--- src/rtl/pdp8_pkg.sv ---
// Shared types for the PDP-8 execution checker: decoded memory opcode,
// checker error codes and FSM states.
package pdp8_pkg;

    localparam int unsigned PDP_ADDR_WIDTH = 12;

    typedef struct packed {
        logic                      AND;
        logic                      TAD;
        logic                      ISZ;
        logic                      DCA;
        logic                      JMS;
        logic                      JMP;
        logic [PDP_ADDR_WIDTH-1:0] mem_inst_addr;
    } pdp_mem_opcode_s;

    typedef enum logic [2:0] {
        ERR_NONE     = 3'd0,
        ERR_ADDR     = 3'd1,
        ERR_TIMEOUT  = 3'd2,
        ERR_SPURIOUS = 3'd3,
        ERR_OVERLAP  = 3'd4,
        ERR_DATA     = 3'd5
    } chk_err_e;

    typedef enum logic [1:0] {
        IDLE    = 2'd0,
        WAIT_RD = 2'd1,
        WAIT_WR = 2'd2,
        WAIT_PC = 2'd3
    } chk_state_e;

    function automatic logic op_any(input pdp_mem_opcode_s op);
        return op.AND | op.TAD | op.ISZ | op.DCA | op.JMS | op.JMP;
    endfunction

    function automatic chk_state_e first_state(input pdp_mem_opcode_s op);
        if (op.AND || op.TAD || op.ISZ) return WAIT_RD;
        if (op.DCA || op.JMS)           return WAIT_WR;
        if (op.JMP)                     return WAIT_PC;
        return IDLE;
    endfunction

endpackage

--- src/rtl/pdp8_sat_counter.sv ---
// Saturating up-counter: sticks at all-ones instead of wrapping.
module pdp8_sat_counter
    import pdp8_pkg::*;
#(
    parameter int unsigned WIDTH = 16
) (
    input  logic             clk,
    input  logic             reset_n,
    input  logic             inc,
    output logic [WIDTH-1:0] count
);

    always_ff @(posedge clk or negedge reset_n) begin
        if (!reset_n) begin
            count <= '0;
        end else if (inc && (count != '1)) begin
            count <= count + WIDTH'(1);
        end
    end

endmodule

--- config.mk ---
export PLATFORM = ihp-sg13g2
export DESIGN_NAME = pdp8_sat_counter
export DESIGN_NICKNAME = d
export VERILOG_FILES = /design/src/rtl/pdp8_pkg.sv /design/src/rtl/pdp8_sat_counter.sv
export SDC_FILE = /design/constraint.sdc
export NUM_CORES = 1
export LEC_CHECK = 0
export ABC_AREA = 1
export CORE_AREA = 18 18 81 84
export DETAILED_ROUTE_END_ITERATION = 8
export DIE_AREA = 0 0 99 102
export DONT_BUFFER_PORTS = 1
export SLEW_MARGIN = 30
export SYNTH_ARGS = -nofsm -noshare
export SYNTH_HDL_FRONTEND = slang
export SYNTH_SLANG_ARGS = --single-unit
--- constraint.sdc ---
create_clock -name clk -period 2.4 [get_ports clk]
set_clock_uncertainty 0.15 [all_clocks]
set_input_delay 0.36 -clock clk [delete_from_list [all_inputs] [get_ports clk]]
set_output_delay 0.36 -clock clk [all_outputs]
set_load 0.01 [all_outputs]
==> results of run 1 <==
==> metrics by stage <==
stage / hold slack [ps] / power (mW) / cell area [sq um] / instances
global route: 90.52 / 0.6395 / 1693 / 115
finish: 119.6 / 0.6043 / 1693 / 115
global placement: 175.6 / 0.5121 / 1647 / 110
detailed placement: 175.7 / 0.5141 / 1647 / 110
floorplan: 150.9 / 0.4991 / 1628 / 107
CTS: 118.8 / 0.6102 / 1693 / 115
==> layer usage <==
layer	up-vias	part of all wire (%)	global-route usage (%)
Metal1	376	-	-
Metal3	12	46	7.172
Metal2	290	52	9.544
Metal5	-	0	0
Metal4	0	1.3	0
==> power groups by stage <==
stage                     clock (mW)  sequential (mW)  combinational (mW)
after floorplan                    0            0.441              0.0578
after global routing           0.115            0.450              0.0739
final                         0.0974            0.444              0.0628
after global placement             0            0.451              0.0614
after detailed placement           0            0.452              0.0625
after CTS                      0.101            0.446              0.0625
==> cell type report <==
cell class / count / area (sq um) / area share (%)
inverter: 10 / 54.43 / 3.215
sequential: 16 / 783.8 / 46.30
timing repair buffer: 6 / 59.88 / 3.537
clock buffer: 5 / 45.36 / 2.680
multi-input combinational: 78 / 749.3 / 44.27
==> layout by cell type, fill, tap and decap left out, drive strengths merged <==
master	count
inv	10
nand2b	2
and2	1
nand3	17
nor2b	5
nor3	4
nor2	4
xnor2	3
nand4	1
a21oi	3
dfrbpq	16
o21ai	3
buf	11
nand2	31
xor2	4
==> worst paths after layout <==
| kind | from | end | slack, ps |
|---|---|---|---|
| max in group asynchronous | reset_n | count[4] | 1960 |
| min | reset_n | count[12] | 120 |
| max | count[0] | count[7] | 500 |
| min reg2reg | count[3] | count[3] | 180 |
| max reg2reg | count[0] | count[7] | 500 |
| min in group clk | inc | count[3] | 130 |
==> logic make-up (layout without fill, tap and decap cells) <==
logic type,Yosys count,after routing
AND/OR/NAND/NOR,65,65
flip-flops,16,16
buffers and inverters,13,21
XOR/XNOR,7,7
AO/OA/AOI/OAI,6,6
==> synthesized netlist by cell type (all sizes together) <==
library cell,n
nand2,31
and2,1
inv,10
nor2,4
xor2,4
dfrbpq,16
nor3,4
nor2b,5
nand2b,2
nand4,1
a21oi,3
o21ai,3
nand3,17
buf,3
xnor2,3
==> flow_metrics.env, run 1 <==
export IMPL_peakVddDrop_uv=1410
export IMPL_fp_dieArea_sq_mm=0.01010
export IMPL_grt_pass1_vias=708
export IMPL_timing_final_crit_share_pct=79.37
export IMPL_syn_area_per_cell_sq_um=15.21
export IMPL_drv_cap=0
export IMPL_synth_mux_area_share_pct=0
export IMPL_ios=19
export IMPL_synth_simple_area_share_pct=36.45
export IMPL_yosys_area_top_type_share_pct=48.16
export IMPL_cp_end_kind="flip-flop"
export IMPL_gp_congestion=0.4785
export IMPL_layout_area_overhead_vs_synth_pct=4.014
export IMPL_dp_final_hpwl_mm=2.001
export IMPL_fin_util_pct=42.22
export IMPL_setup_viol=0
export IMPL_cts_tree="built"
export IMPL_drt_wl_total_mm=2.608
export IMPL_grt_pass1_wl_mm=4.406
export IMPL_antenna_cells=0
export IMPL_worst_path_max_fanout=7
export IMPL_via_per_inst=5.896
export IMPL_p_sw_share_pct=20.54
export IMPL_fmax_ghz=0.5250
export IMPL_cts_hold_fix_buffers=0
export IMPL_reg2reg_depth=11
export IMPL_numClockSinks=16
export IMPL_clk_latency_ps=180
export IMPL_worstPathRequired_ps=2320
export IMPL_synth_comb_area_leader="simple AND/OR/NAND/NOR gates"
export IMPL_p_switching_mw=0.1241
export IMPL_yosysWarningCount=1
export IMPL_worstSetupPathType="reg -> reg"
export IMPL_dr_pass1_iters=4
export IMPL_ys_top_cells_by_area="dfrbpq_1 48%, nand3_1 9.5%, nand2_1 8.5%"
export IMPL_drt_iter0_markers=34
export IMPL_yosysUniqueCellTypes=19
export IMPL_initial_core_util_pct=40.59
export IMPL_slew_viol_final=0
export IMPL_path_cells="nand2_2 -> nor3_2 -> nand4_1 -> nor3_2 -> nand3_1 -> nor3_2 -> nand3_1 -> buf_1 -> buf_1 -> nand3_1 -> nand2_1"
export IMPL_hp_class="in -> async"
export IMPL_fin_nets=120
export IMPL_die_x_um=99
export IMPL_synth_xor_area_share_pct=6.243
export IMPL_gr_total_overflow=0
export IMPL_crit_buf_inv=2
export IMPL_internal_power_mw=0.4800
export IMPL_cts_setup_buffers=0
export IMPL_cp_start_kind="flip-flop"
export IMPL_largest_reg_flops=16
export IMPL_path_clk_slew_ps=50
export IMPL_drv_fanout=0
export IMPL_cts_resized=0
export IMPL_p_seq_share_pct=73.5
export IMPL_fillers=256
export IMPL_outcome="finished, final reports clean"
export IMPL_crit_path_top_delay_cell="dfrbpq_1"
export IMPL_place_ws_ps=496.8
export IMPL_htreeDepth=2
export IMPL_cp_slowest_stage_delay_ps=270
export IMPL_synth_top_area_cell="dfrbpq_1"
export IMPL_synth_compound_area_share_pct=3.344
export IMPL_grt_max_degree=17
export IMPL_remaining_drc_errors=0
export IMPL_drt_antenna_violating_nets=0
export IMPL_wl_metal3_mm=1.207
export IMPL_ys_seq_area_share_pct=48.16
export IMPL_synth_seq_cells=16
export IMPL_wl_per_cell_um=22.68
export IMPL_post_route_cells_drive_above_1_share_pct=18.26
export IMPL_pwr_share_clk_pct=16.1
export IMPL_dr_wl_metal4_um=34
export IMPL_syn_num_nets=110
export IMPL_io_buffers=0
export IMPL_crit_cells=11
export IMPL_fp_row_count=17
export IMPL_wl_metal2_mm=1.366
export IMPL_tns_ps=0
export IMPL_numCtsBuffers=5
export IMPL_cpLargestDelayFamily="simple AND/OR/NAND/NOR gates"
export IMPL_root_buffer="buf_2"
export IMPL_p_leak_nw=148.9
export IMPL_vias=678
export IMPL_power_density_mw_per_mm2=357.0
export IMPL_grt_antenna_before_repair=0
export IMPL_cts_max_path_buffers=2
export IMPL_syn_inst=107
export IMPL_grt_usage_pct=4.130
export IMPL_crit_arrival_ps=1820
export IMPL_worst_pin_slew_ps=173.1
export IMPL_worst_slack_ps=495.1
export IMPL_top_register="count"
export IMPL_synth_area_sq_mm=0.001628
export IMPL_fp_dieH_um=102
export IMPL_pwr_share_comb_pct=10.4
export IMPL_tap_cell_count=0
export IMPL_hold_viol_final=0
export IMPL_fin_crit_ps=1905
export IMPL_core_area_sq_mm=0.004010
export IMPL_biggestRegsByFlops="count (16)"
export IMPL_rsz0062_at_grt="no"
export IMPL_slew_limit_headroom_pct=93.10
No activity file was read; power rests on OpenSTA's default activity.
==> run 2, diff against run 1 <==
- clock period: 2.4 -> 1.58 ns (I/O delays scaled with it)
==> run 2 against run 1 <==
Net effect:
- final area up 19%
- clock power up 86%
- via count up 17%
- non-clock buffer count up 25
- count of clock-buffer cells in the layout up 3
- combinational power rose to 3.1 times the previous value
- sequential power up 45%
- largest cell class unchanged
- the run now ends with fanout limit unresolved
==> flow_metrics.env, run 2 (synthesized netlist as in run 1, its figures left out) <==
export IMPL_grt_antenna_before_repair=0
export IMPL_outcome="finished, violations left"
export IMPL_violations="fanout limit"
export IMPL_final_common_cell="buf_1"
export IMPL_hold_viol_final=0
export IMPL_cts_tree="built"
export IMPL_rsz0062_at_grt="yes"
export IMPL_setup_viol=0
export IMPL_cp_start_kind="flip-flop"
export IMPL_via_per_inst=5.538
export IMPL_largest_reg_flops=16
export IMPL_htreeDepth=2
export IMPL_reg2reg_depth=11
export IMPL_cp_slowest_stage_delay_ps=190
export IMPL_place_area_sq_mm=0.001758
export IMPL_drt_iter0_markers=61
export IMPL_crit_path_top_delay_cell="dfrbpq_2"
export IMPL_holdPathStages=2
export IMPL_cts_max_path_buffers=2
export IMPL_gp_congestion=0.4764
export IMPL_fp_dieArea_sq_mm=0.01010
export IMPL_numClockSinks=16
export IMPL_r2r_setup_slack_ps=40
export IMPL_hp_class="in -> reg"
export IMPL_drt_antenna_violating_nets=0
export IMPL_die_x_um=99
export IMPL_drv_fanout=1
export IMPL_crit_arrival_ps=1460
export IMPL_post_route_cells_drive_above_1_share_pct=23.78
export IMPL_dp_final_hpwl_mm=2.166
export IMPL_cp_end_kind="flip-flop"
export IMPL_layout_area_overhead_vs_synth_pct=23.30
export IMPL_initial_core_util_pct=40.59
export IMPL_grt_usage_pct=4.620
export IMPL_dr_pass1_iters=4
export IMPL_whs_endpoint="count[12]"
export IMPL_tap_cell_count=0
export IMPL_top_register="count"
export IMPL_p_leak_nw=133.9
export IMPL_gr_total_overflow=0
export IMPL_fin_nets=145
export IMPL_min_from="inc"
export IMPL_r2r_start="count[1]"
export IMPL_place_ws_ps=1.278
export IMPL_io_buffers=0
export IMPL_grt_pass1_vias=793
export IMPL_worst_pin_slew_ps=231.6
export IMPL_clk_latency_ps=190
export IMPL_worst_path_max_fanout=8
export IMPL_fin_area_sq_mm=0.002007
export IMPL_ios=19
export IMPL_fmax_ghz=0.6488
export IMPL_worstSetupPathType="reg -> reg"
export IMPL_grt_pass1_wl_mm=4.896
export IMPL_drt_wl_total_mm=3.196
export IMPL_fin_crit_ps=1541
export IMPL_timing_rr_end="count[2]"
export IMPL_worst_slack_ps=38.72
export IMPL_root_buffer="buf_2"
export IMPL_grt_max_degree=17
export IMPL_peakVddDrop_uv=6845
export IMPL_biggestRegsByFlops="count (16)"
export IMPL_core_area_sq_mm=0.004010
export IMPL_slew_limit_headroom_pct=90.76
export IMPL_remaining_drc_errors=0
export IMPL_power_density_mw_per_mm2=507.5
export IMPL_numCtsBuffers=5
export IMPL_antenna_cells=0
export IMPL_worstPathRequired_ps=1500
export IMPL_path_cells="nand2_2 -> nor3_2 -> nand4_1 -> nor3_2 -> nand3_1 -> nor3_2 -> nand3_1 -> buf_2 -> buf_4 -> nand3_1 -> nand2_1"
export IMPL_fp_dieH_um=102
export IMPL_timing_final_crit_share_pct=97.55
export IMPL_vias=792
export IMPL_fp_row_count=17
export IMPL_slew_viol_final=0
export IMPL_wl_per_cell_um=22.35
export IMPL_path_clk_slew_ps=50
export IMPL_final_cell_mix="23 x buf_1, 18 x nand2_1, 17 x nand3_1"
export IMPL_drv_cap=0
export IMPL_fillers=243
## run 2: changes by cell type in the layout (fill, tap and decap cells not counted), moves of 2 or more
cell | previous run | this run
dfrbpq_2 | 0 | 4
dlygate4sd3_1 | 0 | 5
buf_8 | 1 | 3
buf_1 | 5 | 23
inv_1 | 10 | 8
dfrbpq_1 | 16 | 12
buf_2 | 5 | 7
inv_2 | 0 | 2
## run 2: timing repair
item / CTS / global route
pin swaps: 0 / 1
setup buffers: 1 / 5
setup endpoints to repair: 2 / 16
gates resized for setup: 1 / 9
hold buffers: 2 / 3
endpoints found under the hold margin: 17 / 9
## run 2: per-layer routing
layer   wire, um  vias up  global-route usage [%]
Metal4        28        2                       0
Metal3      1386        8                   7.692
Metal2      1757      351                   11.10
Metal5        23        -                       0
Metal1         -      431                       -
## run 2: metrics by stage
step                      instances  util, %  total power [mW]  TNS, ps  hold slack (ps)
final                           143    50.05             1.018        0            19.60
after global routing            143    50.05             1.073    -1990            16.05
after CTS                       133    46.56             1.005        0            3.592
after detailed placement        122    43.85            0.8187        0            188.5
after global placement          122    43.85            0.8124        0            187.2
after floorplan                 107        -            0.7640    -3668            147.8
## run 2: how the worst max path moves through the flow
stage | slack, ps | depth (start not counted) | startpoint | endpoint
floorplan | -280 | 11 | count[0] | count[5]
global placement | 100 | 11 | count[2] | count[10]
detailed placement | 1 | 11 | count[2] | count[5]
CTS | 1 | 11 | count[2] | count[12]
global route | -150 | 11 | count[1] | count[12]
finish | 40 | 11 | count[1] | count[2]
## run 2: cell type report
| type | instances | area, sq um | area share (%) |
|---|---|---|---|
| flip-flops and latches | 16 | 791.1 | 39.42 |
| inverters | 10 | 58.06 | 2.893 |
| multi-input cells | 78 | 760.2 | 37.88 |
| repair buffers | 31 | 330.2 | 16.46 |
| clock buffers | 8 | 67.13 | 3.345 |
## run 2: power breakdown
part	internal, mW	total (mW)	switching [mW]
combinational	0.0849	0.194	0.109
sequential	0.620	0.643	0.0231
clock	0.0838	0.181	0.0973
## run 2: worst max-delay path, delay by kind of cell, from the launching register on
family	cells	cell delay [ps]
simple gates	9	880
flops	1	190
buf+inv	2	210
